**src/rtl/stress_decision_unit.sv**
```systemverilog
// Stress decision unit: captures KNN/SVM classification results on done edges, keeps a
// history of combined results and produces a windowed majority-style stress vote with an irq.
module stress_decision_unit #(
    parameter int unsigned HIST_DEPTH = 8
) (
    input  logic                  CLK,
    input  logic                  RESET,
    input  logic [1:0]            mode,
    input  logic                  SVM_done,
    input  logic                  SVM_classification,
    input  logic                  KNN_done,
    input  logic                  KNN_classification,
    input  logic [3:0]            win_len,
    input  logic [3:0]            vote_thr,
    input  logic                  irq_ack,
    output logic                  stress_flag,
    output logic                  stress_valid,
    output logic                  irq,
    output logic [HIST_DEPTH-1:0] history,
    output logic [15:0]           decision_count
);

    localparam logic [3:0] Depth4 = 4'(HIST_DEPTH);

    typedef enum logic [1:0] {StWait, StUpdate, StDecide, StReport} state_e;

    state_e     state_q, state_d;
    logic       svm_done_q, knn_done_q, edge_mask_q;
    logic [1:0] mode_q;
    logic       pend_svm_q, pend_knn_q, cls_svm_q, cls_knn_q;
    logic [3:0] fill_q;
    logic       knn_en, svm_en, knn_rise, svm_rise, mode_chg, all_pend, combined;
    logic       do_update, do_decide, irq_clr;
    logic [3:0] win_eff, thr_eff, votes;

    assign knn_en   = mode_q[0];
    assign svm_en   = mode_q[1];
    // The first edge after reset is masked so a done already high at release is not an edge.
    assign knn_rise = KNN_done & ~knn_done_q & ~edge_mask_q & knn_en;
    assign svm_rise = SVM_done & ~svm_done_q & ~edge_mask_q & svm_en;
    assign mode_chg = (mode != mode_q);
    assign all_pend = (mode_q != 2'b00) && (!knn_en || pend_knn_q) && (!svm_en || pend_svm_q);

    always_comb begin
        case (mode_q)
            2'b01:   combined = cls_knn_q;
            2'b10:   combined = cls_svm_q;
            2'b11:   combined = cls_knn_q & cls_svm_q;
            default: combined = 1'b0;
        endcase
    end

    always_ff @(posedge CLK) begin
        if (RESET) begin
            state_q <= StWait;
        end else begin
            state_q <= state_d;
        end
    end

    always_comb begin
        state_d = state_q;
        case (state_q)
            StWait:   if (all_pend) state_d = StUpdate;
            StUpdate: state_d = StDecide;
            StDecide: state_d = StReport;
            StReport: if (irq_ack) state_d = StWait;
            default:  state_d = StWait;
        endcase
        if (mode_chg) state_d = StWait;
    end

    always_comb begin
        do_update = 1'b0;
        do_decide = 1'b0;
        irq_clr   = 1'b0;
        if (!mode_chg) begin
            case (state_q)
                StUpdate: do_update = 1'b1;
                StDecide: do_decide = 1'b1;
                StReport: irq_clr   = irq_ack;
                default:  ;
            endcase
        end
    end

    always_comb begin
        win_eff = win_len;
        if (win_len == 4'd0) win_eff = 4'd1;
        else if (win_len > Depth4) win_eff = Depth4;
        thr_eff = vote_thr;
        if (vote_thr == 4'd0) thr_eff = 4'd1;
        else if (vote_thr > win_eff) thr_eff = win_eff;
        votes = 4'd0;
        for (int unsigned i = 0; i < HIST_DEPTH; i++) begin
            if (i < 32'(win_eff)) votes = votes + 4'(history[i]);
        end
    end

    always_ff @(posedge CLK) begin
        if (RESET) begin
            svm_done_q     <= 1'b0;
            knn_done_q     <= 1'b0;
            edge_mask_q    <= 1'b1;
            mode_q         <= mode;
            pend_svm_q     <= 1'b0;
            pend_knn_q     <= 1'b0;
            cls_svm_q      <= 1'b0;
            cls_knn_q      <= 1'b0;
            fill_q         <= 4'd0;
            history        <= '0;
            decision_count <= 16'd0;
            stress_flag    <= 1'b0;
            stress_valid   <= 1'b0;
            irq            <= 1'b0;
        end else begin
            svm_done_q  <= SVM_done;
            knn_done_q  <= KNN_done;
            edge_mask_q <= 1'b0;
            mode_q      <= mode;
            if (mode_chg) begin
                pend_svm_q <= 1'b0;
                pend_knn_q <= 1'b0;
                irq        <= 1'b0;
            end else begin
                if (do_update) begin
                    history        <= {history[HIST_DEPTH-2:0], combined};
                    decision_count <= decision_count + 16'd1;
                    if (fill_q < Depth4) fill_q <= fill_q + 4'd1;
                    if (knn_en) pend_knn_q <= 1'b0;
                    if (svm_en) pend_svm_q <= 1'b0;
                end
                // A new edge coinciding with the UPDATE clear wins.
                if (knn_rise) begin
                    pend_knn_q <= 1'b1;
                    cls_knn_q  <= KNN_classification;
                end
                if (svm_rise) begin
                    pend_svm_q <= 1'b1;
                    cls_svm_q  <= SVM_classification;
                end
                if (do_decide) begin
                    if (fill_q >= win_eff) begin
                        stress_valid <= 1'b1;
                        stress_flag  <= (votes >= thr_eff);
                    end else begin
                        stress_valid <= 1'b0;
                    end
                    irq <= 1'b1;
                end
                if (irq_clr) irq <= 1'b0;
            end
        end
    end

endmodule

```
**config.mk**
```make
export PLATFORM = ihp-sg13g2
export DESIGN_NAME = stress_decision_unit
export DESIGN_NICKNAME = d
export VERILOG_FILES = /design/src/rtl/stress_decision_unit.sv
export SDC_FILE = /design/constraint.sdc
export NUM_CORES = 1
export LEC_CHECK = 0
export BUFFER_PORTS_ARGS = -buffer_cell sg13g2_buf_2
export CAP_MARGIN = 5
export CORE_MARGIN = 25
export CORE_UTILIZATION = 58
export CTS_CLUSTER_DIAMETER = 80
export DETAILED_ROUTE_END_ITERATION = 8
export PLACE_DENSITY = 0.86
export SYNTH_ARGS = -nofsm -noshare
export SYNTH_HDL_FRONTEND = slang
export SYNTH_SLANG_ARGS = --single-unit
```
**constraint.sdc**
```tcl
create_clock -name CLK -period 2.2 [get_ports CLK]
set_clock_uncertainty 0.1 [all_clocks]
set_input_delay 0.22 -clock CLK [delete_from_list [all_inputs] [get_ports CLK]]
set_output_delay 0.22 -clock CLK [all_outputs]
set_load 0.05 [all_outputs]
```
**ihp-sg13g2_excerpts/config.mk**
```make
# Excerpt of ihp-sg13g2/config.mk
# A value set with ?= is a default, which the design's own settings replace.
export DONT_USE_CELLS += \
sg13g2_lgcp_1 \
sg13g2_sighold \
sg13g2_slgcp_1 \
sg13g2_dfrbp_2
export CORE_MARGIN ?= 17.5
export PLACE_DENSITY ?= 0.65
export MIN_ROUTING_LAYER    ?= Metal2
export MAX_ROUTING_LAYER    ?= Metal5
```
**ihp-sg13g2_excerpts/tech.lef**
```lef
# Excerpt of ihp-sg13g2/lef/sg13g2_tech.lef
LAYER Metal1
  TYPE ROUTING ;
  DIRECTION HORIZONTAL ;
  PITCH 0.42 ;
  WIDTH 0.16 ;
END Metal1
LAYER Metal2
  TYPE ROUTING ;
  DIRECTION VERTICAL ;
  PITCH 0.48 ;
  WIDTH 0.20 ;
END Metal2
LAYER Metal3
  TYPE ROUTING ;
  DIRECTION HORIZONTAL ;
  PITCH 0.42 ;
  WIDTH 0.20 ;
END Metal3
LAYER Metal4
  TYPE ROUTING ;
  DIRECTION VERTICAL ;
  PITCH 0.48 ;
  WIDTH 0.20 ;
END Metal4
LAYER Metal5
  TYPE ROUTING ;
  DIRECTION HORIZONTAL ;
  PITCH 0.42 ;
  WIDTH 0.20 ;
END Metal5
# Excerpt of ihp-sg13g2/lef/sg13g2_stdcell.lef
SITE CoreSite
  CLASS CORE ;
  SIZE 0.48 BY 3.78 ;
END CoreSite
```
**ihp-sg13g2_excerpts/setRC.tcl**
```tcl
# Excerpt of ihp-sg13g2/setRC.tcl
# Resistance in kohm and capacitance in pF, per um of wire. Final timing uses extracted values instead.
set_layer_rc -layer Metal2 -resistance 2.53519E-03 -capacitance 1.69121E-04
set_layer_rc -layer Metal3 -resistance 1.54329E-03 -capacitance 1.82832E-04
set_layer_rc -layer Metal4 -resistance 6.31424E-04 -capacitance 1.66454E-04
set_layer_rc -layer Metal5 -resistance 6.84051E-04 -capacitance 8.57431E-05
set_wire_rc -signal -resistance 2.07259E-03 -capacitance 1.73072E-04
set_wire_rc -clock -resistance 2.48603E-03 -capacitance 1.44812E-04
```
**ihp-sg13g2_excerpts/cells.lib**
```liberty
/* Excerpt of the cell library that the flow read, with its values unchanged. Cells: for some kinds
   of gate, the type with the most total area after synthesis (run 1). It also covers part of the
   worst setup path after layout (run 1). Some of that path's arcs have their delay table, in full.
   Further tables are examples, with their first few index points only. Everything else is left out.
   */
/* ihp-sg13g2/lib/sg13g2_stdcell_typ_1p20V_25C.lib */
library (sg13g2_stdcell_typ_1p20V_25C) {
  delay_model : table_lookup;
  capacitive_load_unit (1,pf);
  leakage_power_unit : "1pW";
  time_unit : "1ns";
  voltage_unit : "1V";
  nom_temperature : 25;
  nom_voltage : 1.2;
  operating_conditions (sg13g2_stdcell_typ_1p20V_25C) {
    process : 1;
    temperature : 25;
    voltage : 1.2;
  }
  power_lut_template (POWER_7x7ds1) {
    variable_1 : input_transition_time;
    variable_2 : total_output_net_capacitance;
  }
  lu_table_template (TIMING_DELAY_7x7ds1) {
    variable_1 : input_net_transition;
    variable_2 : total_output_net_capacitance;
  }
  power_lut_template (passive_POWER_7x1ds1) {
    variable_1 : input_transition_time;
  }
  cell (sg13g2_a21oi_1) {
    area : 9.072;
    cell_leakage_power : 114.477;
    pin (Y) {
      direction : "output";
      function : "!((A1*A2)+B1)";
      max_capacitance : 0.3;
    }
    pin (A1) {
      direction : "input";
      capacitance : 0.00301392;
    }
    pin (A2) {
      direction : "input";
      capacitance : 0.00304949;
    }
    pin (B1) {
      direction : "input";
      capacitance : 0.00287829;
    }
  }
  cell (sg13g2_and2_2) {
    area : 10.8864;
    pin (X) {
      direction : "output";
      function : "(A*B)";
      max_capacitance : 0.6;
      timing () {
        related_pin : "B";
        timing_sense : positive_unate;
        timing_type : combinational;
        cell_rise (TIMING_DELAY_7x7ds1) {
          index_1 ("0.0186, 0.0966, 0.174, 0.3294, 0.6408, 1.263, 2.5074");
          index_2 ("0.001, 0.0468, 0.078, 0.1296, 0.216, 0.36, 0.6");
          values ( \
            "0.0863817, 0.164218, 0.208246, 0.280281, 0.400073, 0.599395, 0.931629", \
            "0.119986, 0.198528, 0.24261, 0.314469, 0.434329, 0.633674, 0.965843", \
            "0.144608, 0.224905, 0.269037, 0.341002, 0.460875, 0.660283, 0.993076", \
            "0.181627, 0.265615, 0.309697, 0.381248, 0.500942, 0.700111, 1.03208", \
            "0.235511, 0.327055, 0.370792, 0.442369, 0.561368, 0.760781, 1.09274", \
            "0.307934, 0.414085, 0.460001, 0.531162, 0.650285, 0.849322, 1.18049", \
            "0.403586, 0.532255, 0.582371, 0.656539, 0.775702, 0.97391, 1.30546" \
          );
        }
      }
    }
    pin (A) {
      direction : "input";
      capacitance : 0.00253864;
    }
    pin (B) {
      direction : "input";
      capacitance : 0.00255322;
    }
  }
  cell (sg13g2_buf_2) {
    area : 9.072;
    pin (X) {
      direction : "output";
      function : "A";
      max_capacitance : 0.6;
      timing () {
        related_pin : "A";
        timing_sense : positive_unate;
        timing_type : combinational;
        cell_fall (TIMING_DELAY_7x7ds1) {
          index_1 ("0.0186, 0.0966, 0.174, 0.3294, 0.6408, 1.263, 2.5074");
          index_2 ("0.001, 0.0468, 0.078, 0.1296, 0.216, 0.36, 0.6");
          values ( \
            "0.0610477, 0.122568, 0.157706, 0.215185, 0.311077, 0.470558, 0.736255", \
            "0.0973287, 0.160149, 0.195372, 0.252816, 0.348678, 0.508213, 0.773823", \
            "0.121182, 0.185907, 0.221283, 0.278717, 0.374545, 0.533945, 0.799671", \
            "0.154834, 0.224317, 0.259635, 0.317004, 0.4127, 0.572011, 0.837483", \
            "0.200369, 0.278554, 0.314848, 0.371552, 0.466412, 0.625818, 0.890958", \
            "0.25536, 0.348347, 0.386094, 0.442896, 0.537948, 0.696205, 0.961124", \
            "0.323575, 0.436744, 0.478766, 0.539276, 0.635419, 0.794093, 1.05872" \
          );
        }
      }
    }
    pin (A) {
      direction : "input";
      capacitance : 0.00261926;
    }
  }
  cell (sg13g2_dfrbpq_1) {
    area : 48.9888;
    cell_leakage_power : 510.516;
    pin (Q) {
      direction : "output";
      function : "IQ";
      max_capacitance : 0.3;
    }
    pin (CLK) {
      direction : "input";
      capacitance : 0.00276968;
      internal_power () {
        rise_power (passive_POWER_7x1ds1) {
          index_1 ("0.0186, 0.0966, 0.174");
          values ( \
            "0.0110468, 0.0106605, 0.0106869" \
          );
        }
      }
    }
    pin (D) {
      direction : "input";
      capacitance : 0.00141962;
    }
    pin (RESET_B) {
      direction : "input";
      capacitance : 0.00508666;
    }
    ff (IQ,IQN) {
      clear : "RESET_B'";
      clocked_on : "CLK";
      next_state : "D";
    }
  }
  cell (sg13g2_nand2_1) {
    area : 7.2576;
    cell_leakage_power : 81.2456;
    pin (Y) {
      direction : "output";
      function : "!(A*B)";
      max_capacitance : 0.3;
    }
    pin (A) {
      direction : "input";
      capacitance : 0.00288593;
    }
    pin (B) {
      direction : "input";
      capacitance : 0.00297812;
    }
  }
  cell (sg13g2_nor2_1) {
    area : 7.2576;
    cell_leakage_power : 82.9235;
    pin (Y) {
      direction : "output";
      function : "!(A+B)";
      max_capacitance : 0.3;
      internal_power () {
        related_pin : "B";
        rise_power (POWER_7x7ds1) {
          index_1 ("0.0186, 0.0966, 0.174");
          index_2 ("0.001, 0.0234, 0.039");
          values ( \
            "0.00214703, 0.00254861, 0.00255102", \
            "0.00206685, 0.00230515, 0.00233929", \
            "0.00221496, 0.00228389, 0.00230219" \
          );
        }
      }
    }
    pin (A) {
      direction : "input";
      capacitance : 0.00304068;
    }
    pin (B) {
      direction : "input";
      capacitance : 0.00291906;
    }
  }
  cell (sg13g2_nor3_2) {
    area : 16.3296;
    pin (Y) {
      direction : "output";
      function : "!(A+B+C)";
      max_capacitance : 0.6;
      timing () {
        related_pin : "C";
        timing_sense : negative_unate;
        timing_type : combinational;
        cell_rise (TIMING_DELAY_7x7ds1) {
          index_1 ("0.0186, 0.0966, 0.174, 0.3294, 0.6408, 1.263, 2.5074");
          index_2 ("0.001, 0.0468, 0.078, 0.1296, 0.216, 0.36, 0.6");
          values ( \
            "0.0462979, 0.253526, 0.390759, 0.617562, 0.997037, 1.62928, 2.68308", \
            "0.0695274, 0.282839, 0.420789, 0.648393, 1.02916, 1.66096, 2.71514", \
            "0.0837911, 0.313448, 0.451341, 0.678827, 1.05892, 1.69223, 2.74592", \
            "0.103388, 0.372808, 0.514885, 0.74282, 1.1224, 1.75539, 2.80949", \
            "0.131708, 0.469908, 0.631673, 0.872589, 1.25616, 1.88833, 2.94145", \
            "0.171893, 0.606864, 0.806901, 1.08925, 1.50625, 2.1514, 3.20189", \
            "0.229713, 0.794729, 1.05377, 1.40776, 1.91268, 2.63493, 3.73142" \
          );
        }
      }
    }
    pin (A) {
      direction : "input";
      capacitance : 0.00575969;
    }
    pin (B) {
      direction : "input";
      capacitance : 0.0057518;
    }
    pin (C) {
      direction : "input";
      capacitance : 0.00557185;
    }
  }
  cell (sg13g2_o21ai_1) {
    area : 9.072;
    cell_leakage_power : 126.64;
    pin (Y) {
      direction : "output";
      function : "!((A1+A2)*B1)";
      max_capacitance : 0.3;
    }
    pin (A1) {
      direction : "input";
      capacitance : 0.00337155;
    }
    pin (A2) {
      direction : "input";
      capacitance : 0.0033406;
    }
    pin (B1) {
      direction : "input";
      capacitance : 0.00320963;
    }
  }
}
```
## Yosys cells after proc, flatten, opt, wreduce, memory -nomap -nowiden

Index checks and enable logic that the tools add are counted.

| storage, ports and cells | value |
|---|---|
| bits in registers | 42 |
| bits of input ports | 17 |
| output and inout port bits | 27 |
| word-level logic and storage cells | 112 |

| operators by class | value |
|---|---|
| add/subtract/negate cells | 9 |
| magnitude comparators | 13 |
| eq/ne operators | 9 |
| multiplexer cells | 30 |
| bitwise operators | 11 |
| reduce and logical (&&, ||, !) cells | 25 |

Operators by type and width:

| operator | count |
|---|---|
| 4-bit two-way mux | 11 |
| 4-bit by 1-bit adder with 4-bit output | 7 |
| 16-bit by 1-bit adder with 16-bit output, second input constant | 1 |
| 3-bit by 4-bit < comparator with 1-bit output, first input constant | 4 |
| 1-bit two-way mux | 15 |
| 2-bit AND reduction | 7 |
| 2-bit nonzero test | 5 |
| 2-bit equality test, second input constant | 4 |
| 4-bit greater-or-equal comparator | 2 |
| 4-bit logical NOT | 2 |
| 1-bit by 4-bit < comparator with 1-bit output, first input constant | 2 |
| 2-bit by 4-bit < comparator with 1-bit output, first input constant | 2 |
| 2-bit case mux with 4 select lines | 1 |
| 1-bit bitwise AND | 7 |
| 3-bit AND reduction | 2 |
| 4-bit by 1-bit adder with 4-bit output, second input constant | 1 |
| 2-bit by 1-bit equality test with 1-bit output, second input constant | 2 |
| 4-bit greater-than comparator | 1 |
| 4-bit greater-than comparator, second input constant | 1 |
| 4-bit < comparator, second input constant | 1 |
| 2-bit two-way mux | 2 |
| 2-bit inequality test, second input constant | 2 |
| 1-bit NOT | 4 |
| 1-bit case mux with 3 select lines | 1 |
| other kinds (7) | 10 |

## Depth between registers and ports, before layout

Gate-level depths: netlist (run 1).

| depth | value |
|---|---|
| word-level depth | 20 |
| depth in mapped cells | 12 |
| mapped depth without buffers | 9 |

## Least setup slack after synthesis (run 1)

Ideal clock, no wire load.

| timing | value |
|---|---|
| path kind | reg-to-reg |
| start | register history[1] |
| end | register stress_flag |
| setup time | 125 ps |
| arrival time | 1612 ps |
| data required time | 1975 ps |
| path slack | 363 ps |
| stages on the path, launching flop included | 12 |
| buffers on the path | 2 |
| clock period less this slack | 1837 ps |
| cell sequence | dfrbpq_1 > buf_1 > and2_1 > a21oi_1 > a21o_1 > and3_1 > buf_2 > nor3_1 > or4_1 > a21o_1 > a221oi_1 > o21ai_1 |

| between the ends | value |
|---|---|
| longest elaborated chain between the ends | 15 |

RTL lines:

| element | line | RTL |
|---|---|---|
| start, declared | 19 | `output logic [HIST_DEPTH-1:0] history,` |
| start signal, assigned | 127 | `history <= {history[HIST_DEPTH-2:0], combined};` |
| 4-bit by 1-bit adder with 4-bit output * | 96 | `if (i < 32'(win_eff)) votes = votes + 4'(history[i]);` |
| 4-bit two-way mux * | 96 |  |
| 4-bit by 1-bit adder with 4-bit output | 96 |  |
| 4-bit two-way mux * | 96 |  |
| 4-bit by 1-bit adder with 4-bit output | 96 |  |
| 4-bit two-way mux * | 96 |  |
| 4-bit by 1-bit adder with 4-bit output | 96 |  |
| 4-bit two-way mux * | 96 |  |
| 4-bit by 1-bit adder with 4-bit output | 96 |  |
| 4-bit two-way mux * | 96 |  |
| 4-bit by 1-bit adder with 4-bit output | 96 |  |
| 4-bit two-way mux * | 96 |  |
| 4-bit by 1-bit adder with 4-bit output | 96 |  |
| 4-bit two-way mux * | 96 |  |
| 4-bit greater-or-equal comparator * | 145 | `stress_flag <= (votes >= thr_eff);` |
| end signal, assigned | 145 |  |
| end, declared | 16 | `output logic stress_flag,` |

Every way passes the cells marked *; elsewhere a longest branch is shown, timed or not.
A chain may end at the register's enable or synchronous reset.

## Worst setup path in the final report (run 1)

| timing | value |
|---|---|
| start | input port mode[1] |
| end | register decision_count[15] |

| between the ends | value |
|---|---|
| longest elaborated chain between the ends | 3 |
| elaborated cells between the ends (all ways) | 4 |

RTL lines:

| element | line | RTL |
|---|---|---|
| start, declared | 8 | `input logic [1:0] mode,` |
| 2-bit inequality test * | 41 | `assign mode_chg = (mode != mode_q);` |
| 1-bit two-way mux or 1-bit NOT (tied branches) | -- |  |
| 2-bit AND reduction (no line) * | -- |  |
| end signal, assigned | 128 | `decision_count <= decision_count + 16'd1;` |
| end, declared | 20 | `output logic [15:0] decision_count` |

Marked as above.

## Use of the excerpt's cells after synthesis (run 1)

Cells by type:

| cell type | count | area (um^2) |
|---|---|---|
| dfrbpq_1 | 42 | 2057.5 |
| nor2_1 | 45 | 326.6 |
| nand2_1 | 41 | 297.6 |
| a21oi_1 | 29 | 263.1 |
| o21ai_1 | 25 | 226.8 |
| buf_2 | 4 | 36.3 |
| nor3_2 | 1 | 16.3 |
| and2_2 | 1 | 10.9 |
| other types (28) | 154 | 1678.0 |
| all cells | 342 | 4913.1 |

## Worst setup path after layout (run 1), arc by arc

Extracted parasitics: loads include the wires, and delays are computed at the effective capacitance, not at the whole load.

| start of the path | value |
|---|---|
| path kind | input-to-reg |
| arrival at the input port | 0.2200 ns |

Arc by arc:

| cell type | arc | edges | wire delay to the input (ns) | input transition (ns) | load capacitance (pF) | arc delay (ns) | arrival at the output (ns) |
|---|---|---|---|---|---|---|---|
| dlygate4sd3_1 | A -> X | fall -> fall | 0.0000 | 0.0001 | 0.0041 | 0.3594 | 0.5795 |
| buf_2 | A -> X | fall -> fall | 0.0000 | 0.0399 | 0.0099 | 0.0829 | 0.6624 |
| xor2_1 | B -> X | fall -> fall | 0.0001 | 0.0283 | 0.0142 | 0.1207 | 0.7833 |
| nor4_2 | A -> Y | fall -> rise | 0.0001 | 0.1068 | 0.0175 | 0.2382 | 1.0216 |
| nand4_1 | A -> Y | rise -> fall | 0.0004 | 0.2021 | 0.0094 | 0.1839 | 1.2059 |
| nor3_2 | C -> Y | fall -> rise | 0.0001 | 0.1562 | 0.0215 | 0.1816 | 1.3876 |
| and4_1 | C -> X | rise -> rise | 0.0003 | 0.1773 | 0.0100 | 0.2202 | 1.6080 |
| and2_2 | B -> X | rise -> rise | 0.0001 | 0.0648 | 0.0180 | 0.1352 | 1.7433 |
| nand4_1 | D -> Y | rise -> fall | 0.0001 | 0.0535 | 0.0066 | 0.1392 | 1.8826 |
| xor2_1 | B -> X | fall -> fall | 0.0001 | 0.1148 | 0.0038 | 0.1250 | 2.0076 |
| nor2_1 | B -> Y | fall -> rise | 0.0000 | 0.0587 | 0.0018 | 0.0522 | 2.0598 |

| at the end point | value |
|---|---|
| arrival time | 2.0598 ns |
| data required time | 2.2013 ns |
| path slack | 0.1415 ns |

==> results of run 1 <==
stage by stage:
stage / total power [mW] / hold slack [ps]
floorplan: 1.11 / 152
global placement: 1.13 / 191
detailed placement: 1.14 / 198
CTS: 1.47 / 41.7
global route: 1.52 / 24.8
finish: 1.47 / 55.4
sequential cells by signal, indices dropped and copies added (netlist names):
register,count
pend_knn_q,1
pend_svm_q,1
state_q,2
cls_knn_q,1
svm_done_q,1
decision_count,16
stress_valid,1
cls_svm_q,1
stress_flag,1
fill_q,4
mode_q,2
history,8
edge_mask_q,1
knn_done_q,1
irq,1
final timing paths:
kind	start	slack, ps	cells after the start	endpoint
max	mode[1]	140	11	decision_count[15]$_SDFFE_PP0P_
min	SVM_done	60	2	svm_done_q$_SDFF_PP0_
max reg2reg	mode_q[1]$_DFF_P_	310	9	decision_count[15]$_SDFFE_PP0P_
min reg2reg	irq$_SDFFE_PP0P_	210	2	irq$_SDFFE_PP0P_
Yosys cell counts:
| cell type | count | area share |
|---|---|---|
| a21o_1 | 4 | 0.010 |
| a21oi_1 | 29 | 0.054 |
| a21oi_2 | 1 | 0.0030 |
| a221oi_1 | 6 | 0.018 |
| a22oi_1 | 9 | 0.020 |
| and2_1 | 9 | 0.017 |
| and2_2 | 1 | 0.0022 |
| and3_1 | 4 | 0.010 |
| and4_1 | 2 | 0.0059 |
| buf_1 | 9 | 0.013 |
| buf_2 | 4 | 0.0074 |
| buf_4 | 2 | 0.0059 |
| dfrbpq_1 | 42 | 0.42 |
| dlygate4sd2_1 | 1 | 0.0030 |
| inv_1 | 13 | 0.014 |
| mux2_1 | 4 | 0.015 |
| nand2_1 | 41 | 0.061 |
| nand2b_1 | 8 | 0.015 |
| nand2b_2 | 1 | 0.0030 |
| nand3_1 | 8 | 0.015 |
| nand3b_1 | 1 | 0.0026 |
| nand4_1 | 5 | 0.011 |
| nor2_1 | 45 | 0.066 |
| nor2b_1 | 16 | 0.030 |
| nor3_1 | 9 | 0.017 |
| nor3_2 | 1 | 0.0033 |
| nor4_1 | 5 | 0.011 |
| nor4_2 | 1 | 0.0044 |
| o21ai_1 | 25 | 0.046 |
| or2_1 | 4 | 0.0074 |
| or2_2 | 1 | 0.0022 |
| or3_1 | 3 | 0.0078 |
| or4_1 | 2 | 0.0059 |
| tiehi | 1 | 0.0015 |
| xnor2_1 | 14 | 0.041 |
| xor2_1 | 11 | 0.032 |
power groups by stage:
stage          Clock [mW]  Sequential (mW)  Combinational [mW]
2_1_floorplan           0             1.05              0.0616
3_3_place_gp            0             1.05              0.0834
3_5_place_dp            0             1.05              0.0857
4_1_cts             0.347             1.04              0.0882
5_1_grt             0.382             1.04               0.101
6_report            0.337             1.04              0.0908
timing repair:
| item | CTS | global route |
|---|---|---|
| endpoints found under the setup margin | 0 | 2 |
| hold endpoints to repair | 2 | 0 |
| hold buffers | 2 | 0 |
| setup buffers | 0 | 1 |
cells by family (layout without fill, tap and decap cells):
kind of cell / count (synthesis) / after routing / synth area share
xor gates and xnor gates: 25 / 25 / 0.0739
buffers and inverters: 29 / 93 / 0.0439
and+or+nand+nor: 167 / 167 / 0.297
muxes: 4 / 4 / 0.0148
DFF: 42 / 42 / 0.419
other: 1 / 42 / 0.00148
AOI/OAI and AO/OA: 74 / 74 / 0.151
layout make-up:
class | count | area, um^2
multi-input combinational | 270 | 2630
fill | 398 | 2130
sequential | 42 | 2060
timing repair buffer | 65 | 568
tie | 42 | 305
clock buffer | 9 | 131
inverter | 13 | 70.8
clock inverter | 6 | 32.7
metal layers:
metal / vias to the layer above / GRT usage / routed length (um)
Metal1: 1362 / - / -
Metal2: 1127 / 0.181 / 5240
Metal3: 52 / 0.0957 / 3840
Metal4: 0 / 0 / 299
Metal5: - / 0 / 0
==> reports/qor.yml, run 1 <==
critical_path:
  slowest_delay_ps: 360
  crit_path_cell_trace: "dlygate4sd3_1 -> buf_2 -> xor2_1 -> nor4_2 -> nand4_1 -> nor3_2 -> and4_1 -> and2_2 -> nand4_1 -> xor2_1 -> nor2_1"
  crit_type: "primary input to flip-flop"
  crit_fanout: 5
  crit_path_start_kind: "primary input"
  crit_required_ps: 2200
  crit_slowest_cell: "dlygate4sd3_1"
  setup.worst_path.end_class: "flip-flop"
  arrival_ps: 2060
  crit_buf_inv: 2
  crit_family: "simple AND/OR/NAND/NOR gates"
floorplanning:
  row_count: 23
  dieArea_um2: 20200
  start_util: 0.620
  ios: 44
  tap_cells: 0
  die_h_um: 142
  fp.coreArea_um2: 7930
  die_w_um: 142
sta:
  slew_viol_final: 0
  period_needed_ps: 2060
  fin_setup_tns_ps: 0
  setup_viol: 0
  rsz0062_at_grt: "false"
  fmax_ghz: 0.486
  worst_pin_slew_ps: 322
  drv_fanout: 0
  timing.slew.headroom: 0.872
  hold_viol_final: 0
  fin_ws_ps: 141
  period_share: 0.936
placed_design:
  portBuffers: 43
  dp_hpwl_um: 7540
  post-place-ws_ps: 166
  place_area_um2: 5590
  routabilityCongestion: 0.496
  placed_cells: 429
final_layout:
  layout-drive-gt1-share: 0.130
  final_cell_mix: "45 x nor2_1, 43 x buf_2, 42 x dfrbpq_1, 42 x tiehi, 41 x nand2_1"
  nets: 460
  layout_commonest_cell: "nor2_1"
  num_antenna_cells: 0
  final_cells: 447
  area.growth.synth_to_final_pct: 18.0
  final_area_um2: 5800
  utilization: 0.731
route:
  drt-total-wl_um: 9370
  drc: 0
  vias_per_cell: 5.68
  drtIter0Drc: 248
  ant_nets: 0
  wl_per_cell_um: 21.0
  via_count: 2541
  drtPass1Iterations: 4
power_and_ir_drop:
  powerDensity_nw_per_um2: 253
  power_switching_mw: 0.238
  pwr-share-seq: 0.708
  power_leakage_nw: 157
  combPwrFrac: 0.062
  switching_share: 0.162
  power_frac_clock: 0.230
  vdd.ir_drop.worst_uv: 2760
  p_int_mw: 1.23
global_route:
  grt_max_degree: 9
  grt_use_total: 0.0667
  grt_first_pass_wirelength_um: 15200
  grt-ovfl-total: 0
  antenna_found_initial: 0
  grt_pass1_vias: 2495
cts:
  cts_root_buf: "buf_4"
  clock_latency_ps: 220
  cts_tree: "done"
  h-tree-depth: 3
  cts_resized: 0
  cts.path.max_buffers: 2
  clk_pin_slew_worst_paths_ps: 50
  cts.sinks: 42
  numCtsBuffers: 9
logic_synthesis:
  seq_area_frac_synth: 0.419
  ys_warn_count: 1
  netlist_area_um2: 4910
  synth.ff_latch_count: 42
  avgSynthCellArea_um2: 14.4
  ys_types: 36
  synthesis.instances: 342
hold_path:
  worstHoldPathType: "primary input to flip-flop"
run:
  cap_viol_max_count: 0
run_status:
  status: "complete, no violations"
Note: power is estimated with default switching activity, not from simulation.
==> inputs of run 2 (changes only) <==
--- a/config.mk
+++ b/config.mk
@@ -5,11 +5,11 @@
 export SDC_FILE = /design/constraint.sdc
 export NUM_CORES = 1
 export LEC_CHECK = 0
-export BUFFER_PORTS_ARGS = -buffer_cell sg13g2_buf_2
+export BUFFER_PORTS_ARGS = -buffer_cell sg13g2_buf_4
 export CAP_MARGIN = 5
 export CORE_MARGIN = 25
 export CORE_UTILIZATION = 58
-export CTS_CLUSTER_DIAMETER = 80
+export CTS_CLUSTER_DIAMETER = 120
 export DETAILED_ROUTE_END_ITERATION = 8
 export PLACE_DENSITY = 0.86
 export SYNTH_ARGS = -nofsm -noshare
==> run 2 against run 1 <==
  * Register-to-register slack worse by 30 ps
  * Combinational power up 9.6%
  * Via count up 2.1%
  * Wire length up 2.3%
  * Non-clock buffer count up 3
  * First-iteration DRC count down 9.7%
==> reports/qor.yml, run 2 (synthesis gave the netlist of run 1 again) <==
run_status:
  status: "complete, no violations"
global_route:
  grt_first_pass_wirelength_um: 15600
  grt_max_degree: 9
  grt_pass1_vias: 2567
  grt_use_total: 0.0678
  antenna_found_initial: 0
  grt-ovfl-total: 0
sta:
  setup_viol: 0
  slew_viol_final: 0
  timing.slew.headroom: 0.836
  hold_ws_ps: 42.9
  fin_setup_tns_ps: 0
  period_share: 0.954
  period_needed_ps: 2100
  worst_pin_slew_ps: 411
  hold_viol_final: 0
  fmax_ghz: 0.477
  drv_fanout: 0
cts:
  h-tree-depth: 3
  clk_pin_slew_worst_paths_ps: 50
  cts.sinks: 42
  cts_resized: 0
  numCtsBuffers: 9
  cts_tree: "done"
  cts_root_buf: "buf_4"
  cts.path.max_buffers: 2
  clock_latency_ps: 220
route:
  drtIter0Drc: 224
  drc: 0
  wl_per_cell_um: 21.3
  ant_nets: 0
  drt-total-wl_um: 9590
  drtPass1Iterations: 4
  vias_per_cell: 5.76
  via_count: 2594
power_and_ir_drop:
  pwr-share-seq: 0.704
  power_leakage_nw: 150
  power_switching_mw: 0.238
  powerDensity_nw_per_um2: 243
  switching_share: 0.161
  combPwrFrac: 0.068
  p_int_mw: 1.23
  power_frac_clock: 0.228
  vdd.ir_drop.worst_uv: 3280
placed_design:
  place_area_um2: 5840
  portBuffers: 43
  routabilityCongestion: 0.495
  dp_hpwl_um: 7580
floorplanning:
  ios: 44
  die_h_um: 142
  row_count: 23
  fp.coreArea_um2: 7930
  start_util: 0.620
  dieArea_um2: 20200
  die_w_um: 142
  tap_cells: 0
run:
  cap_viol_max_count: 0
final_layout:
  final_area_um2: 6070
  largest_register_ffs: 16
  layout-drive-gt1-share: 0.133
  num_antenna_cells: 0
  final_cell_mix: "52 x buf_4, 45 x nor2_1, 42 x dfrbpq_1, 42 x tiehi, 41 x nand2_1"
  nets: 463
  largest-register: "decision_count"
  utilization: 0.765
  top_regs: "decision_count (16), history (8), fill_q (4)"
  layout_commonest_cell: "buf_4"
  n_fill_cell: 359
  area.growth.synth_to_final_pct: 23.4
hold_path:
  worstHoldPathType: "primary input to flip-flop"
  worstHoldPathCells: 2
critical_path:
  rr_worst_depth: 10
  crit_path_start_kind: "primary input"
  crit_fanout: 5
  crit_required_ps: 2200
  crit_type: "primary input to flip-flop"
  arrival_ps: 2100
  setup.worst_path.end_class: "flip-flop"
[run 2: changes by cell type in the layout (fill, tap and decap cells not counted)]
cell           before  now
dlygate4sd3_1       2    3
buf_4               9   52
buf_2              43    2
[run 2: final cells by class]
type                       count  area, um^2  share of cell area
tie                           42         305              0.0503
inverter                      13        70.8              0.0117
timing repair buffer          68         836               0.138
clock inverter                 6        32.7             0.00538
multi-input combinational    270        2630               0.434
sequential                    42        2060               0.339
clock buffer                   9         131              0.0215
[run 2: worst paths after layout]
| check | from | to | slack, ps |
|---|---|---|---|
| setup / recovery | mode[1] | decision_count[15]$_SDFFE_PP0P_ | 100 |
| hold / removal | SVM_done | svm_done_q$_SDFF_PP0_ | 40 |
| setup reg to reg | mode_q[1]$_DFF_P_ | decision_count[15]$_SDFFE_PP0P_ | 280 |
| hold reg to reg | cls_knn_q$_SDFFE_PP0P_ | cls_knn_q$_SDFFE_PP0P_ | 210 |
[run 2: timing repair]
action,in CTS,in global routing
setup endpoints to repair,0,2
endpoints found under the hold margin,3,0
setup buffers,0,2
hold buffers,3,0
[run 2: critical path, stage by stage]
cell	delay, ps
dlygate4sd3_1	370
buf_4	80
xor2_1	120
nor4_2	220
nand4_1	130
buf_2	120
nor3_2	160
and4_1	230
and2_2	140
nand4_1	130
xor2_1	120
nor2_1	50
[run 2: power by group through the flow]
stage	clock network (mW)	logic, mW	registers [mW]
2_1_floorplan	0	0.0616	1.05
3_3_place_gp	0	0.0905	1.05
3_5_place_dp	0	0.0932	1.05
4_1_cts	0.348	0.0970	1.04
5_1_grt	0.375	0.111	1.04
6_report	0.336	0.0995	1.04
[run 2: metal layers]
metal | track usage | wire (um) | vias up
Metal1 | - | - | 1366
Metal4 | 0 | 502 | 0
Metal3 | 0.0989 | 3880 | 95
Metal5 | 0 | 0 | -
Metal2 | 0.182 | 5200 | 1133
[run 2: stage by stage]
stage               cells  power (mW)  setup WS, ps
global route          450        1.52        -0.213
finish                450        1.47           102
floorplan             383        1.11           363
global placement      430        1.14           271
CTS                   448        1.48          70.0
detailed placement    430        1.14           212
==> inputs of run 3 (changes only) <==
--- a/config.mk
+++ b/config.mk
@@ -7,11 +7,13 @@
 export LEC_CHECK = 0
 export BUFFER_PORTS_ARGS = -buffer_cell sg13g2_buf_4
 export CAP_MARGIN = 5
+export CELL_PAD_IN_SITES_DETAIL_PLACEMENT = 0
+export CELL_PAD_IN_SITES_GLOBAL_PLACEMENT = 1
 export CORE_MARGIN = 25
-export CORE_UTILIZATION = 58
+export CORE_UTILIZATION = 41
 export CTS_CLUSTER_DIAMETER = 120
 export DETAILED_ROUTE_END_ITERATION = 8
-export PLACE_DENSITY = 0.86
+export PLACE_DENSITY = 0.82
 export SYNTH_ARGS = -nofsm -noshare
 export SYNTH_HDL_FRONTEND = slang
 export SYNTH_SLANG_ARGS = --single-unit
==> constraint.sdc (replaced) <==
create_clock -name CLK -period 1.8 [get_ports CLK]
set_clock_uncertainty 0.1 [all_clocks]
set_input_delay 0.18 -clock CLK [delete_from_list [all_inputs] [get_ports CLK]]
set_output_delay 0.18 -clock CLK [all_outputs]
set_load 0.05 [all_outputs]
==> run 3 against run 2 <==
  * Flip-flop and latch count unchanged
  * Wire length up 2.6%
  * Hold slack better by 54 ps
  * Critical endpoint is now stress_flag$_SDFFE_PP0P_
  * Largest power group unchanged
==> reports/qor.yml, run 3 (synthesis gave the netlist of run 1 again) <==
sta:
  hold_viol_final: 0
  hold_ws_ps: 96.5
  setup_viol: 0
  drv_fanout: 0
  worst_pin_slew_ps: 272
  fin_ws_ps: 120
  period_needed_ps: 1680
  timing.slew.headroom: 0.891
  fmax_ghz: 0.595
  rsz0062_at_grt: "false"
  slew_viol_final: 0
  period_share: 0.933
critical_path:
  r2r-start: "history[2]$_SDFFE_PP0P_"
  slowest_delay_ps: 220
  setup.worst_path.end_class: "flip-flop"
  worstSetupStartpoint: "history[2]$_SDFFE_PP0P_"
  crit_required_ps: 1810
  crit_slowest_cell: "dfrbpq_2"
  crit_family: "compound AO/OA/AOI/OAI gates"
  crit_path_start_kind: "flip-flop"
  crit_path_cell_trace: "and2_1 -> a21oi_1 -> nand3_1 -> a21oi_2 -> nor3_1 -> or4_1 -> a21o_1 -> a221oi_1 -> o21ai_1"
  crit_type: "flip-flop to flip-flop"
  arrival_ps: 1690
  crit_fanout: 7
  crit_buf_inv: 0
route:
  ant_nets: 0
  drtIter0Drc: 155
  vias_per_cell: 5.51
  via_count: 2579
  wl_per_cell_um: 21.0
  drc: 0
  drt-total-wl_um: 9840
  drtPass1Iterations: 4
floorplanning:
  ios: 44
  fp.coreArea_um2: 11500
  die_w_um: 159
  start_util: 0.426
  dieArea_um2: 25400
  tap_cells: 0
  row_count: 28
  die_h_um: 159
placed_design:
  placed_cells: 445
  routabilityCongestion: 0.497
  post-place-ws_ps: -15.8
  portBuffers: 43
  dp_hpwl_um: 7910
cts:
  cts_root_buf: "buf_4"
  clk_pin_slew_worst_paths_ps: 50
  clock_latency_ps: 230
  cts.sinks: 42
  numCtsBuffers: 9
  cts.path.max_buffers: 2
  cts_tree: "done"
  h-tree-depth: 3
global_route:
  grt_use_total: 0.0531
  grt_first_pass_wirelength_um: 15900
  grt-ovfl-total: 0
  metal3_usage: 0.0825
  use_metal2: 0.136
  antenna_found_initial: 0
  use_metal4: 0
  top_usage_layer: "Metal2"
  grt_pass1_vias: 2604
  grt_max_degree: 9
run:
  cap_viol_max_count: 0
final_layout:
  largest_register_ffs: 16
  final_cell_mix: "52 x buf_4, 45 x nor2_1, 42 x tiehi"
  multi_input_area_um2: 2630
  layout-drive-gt1-share: 0.145
  seqCellArea_um2: 2060
  layout_commonest_cell: "buf_4"
  nets: 481
  n_fill_cell: 702
  num_antenna_cells: 0
  area.growth.synth_to_final_pct: 27.2
  final_cells: 468
  top_regs: "decision_count (16), history (8), fill_q (4)"
  largest-register: "decision_count"
  utilization: 0.542
power_and_ir_drop:
  vdd.ir_drop.worst_uv: 2550
  power_leakage_nw: 351
  fin_total_pwr_mw: 1.82
  powerDensity_nw_per_um2: 291
hold_path:
  worstHoldPathType: "primary input to flip-flop"
  worstHoldStart: "irq_ack"
run_status:
  status: "complete, no violations"
run 3: cell types whose count changed in the layout (fill, tap and decap cells not counted), sizes merged:
cell / delta
buf: +15
dlygate4sd3: +3
run 3: final timing paths:
path	depth (start not counted)	slack, ps	to
max	9	120	stress_flag$_SDFFE_PP0P_
min	4	100	irq$_SDFFE_PP0P_
max reg2reg	9	120	stress_flag$_SDFFE_PP0P_
min reg2reg	2	210	irq$_SDFFE_PP0P_
run 3: area by class of cell:
type	count	area share
clock buffer	9	0.0209
clock inverter	6	0.00522
inverter	13	0.0113
multi-input combinational	270	0.421
sequential	42	0.330
tie	42	0.0488
timing repair buffer	86	0.163
run 3: worst reg2reg max path: stages, from the launching register on:
cell,delay (ps)
dfrbpq_2,220
and2_1,100
a21oi_1,120
nand3_1,200
a21oi_2,170
nor3_1,90
or4_1,210
a21o_1,110
a221oi_1,150
o21ai_1,90
run 3: per-layer routing:
layer   wire length, um  vias up  share of wire
Metal4              252        0          0.026
Metal2             5400     1111           0.55
Metal1                -     1411              -
Metal5                0        -              0
Metal3             4190       57           0.43
run 3: timing repair:
item,CTS,global route
resized for setup,0,2
setup buffers,0,2
setup endpoints to repair,0,2
hold buffers,4,2
endpoints found under the hold margin,4,2
run 3: stage by stage:
stage	instance area [um^2]	TNS [ps]
final	6250	0
after global placement	5970	0
after CTS	6200	0
after floorplan	5220	-10.9
after detailed placement	5970	-15.8
after global routing	6250	0
run 3: report_power, final:
part,switching (mW),total [mW],internal (mW)
clock network,0.225,0.420,0.194
registers,0.00257,1.27,1.26
logic,0.0725,0.133,0.0601
total,0.300,1.82,1.52
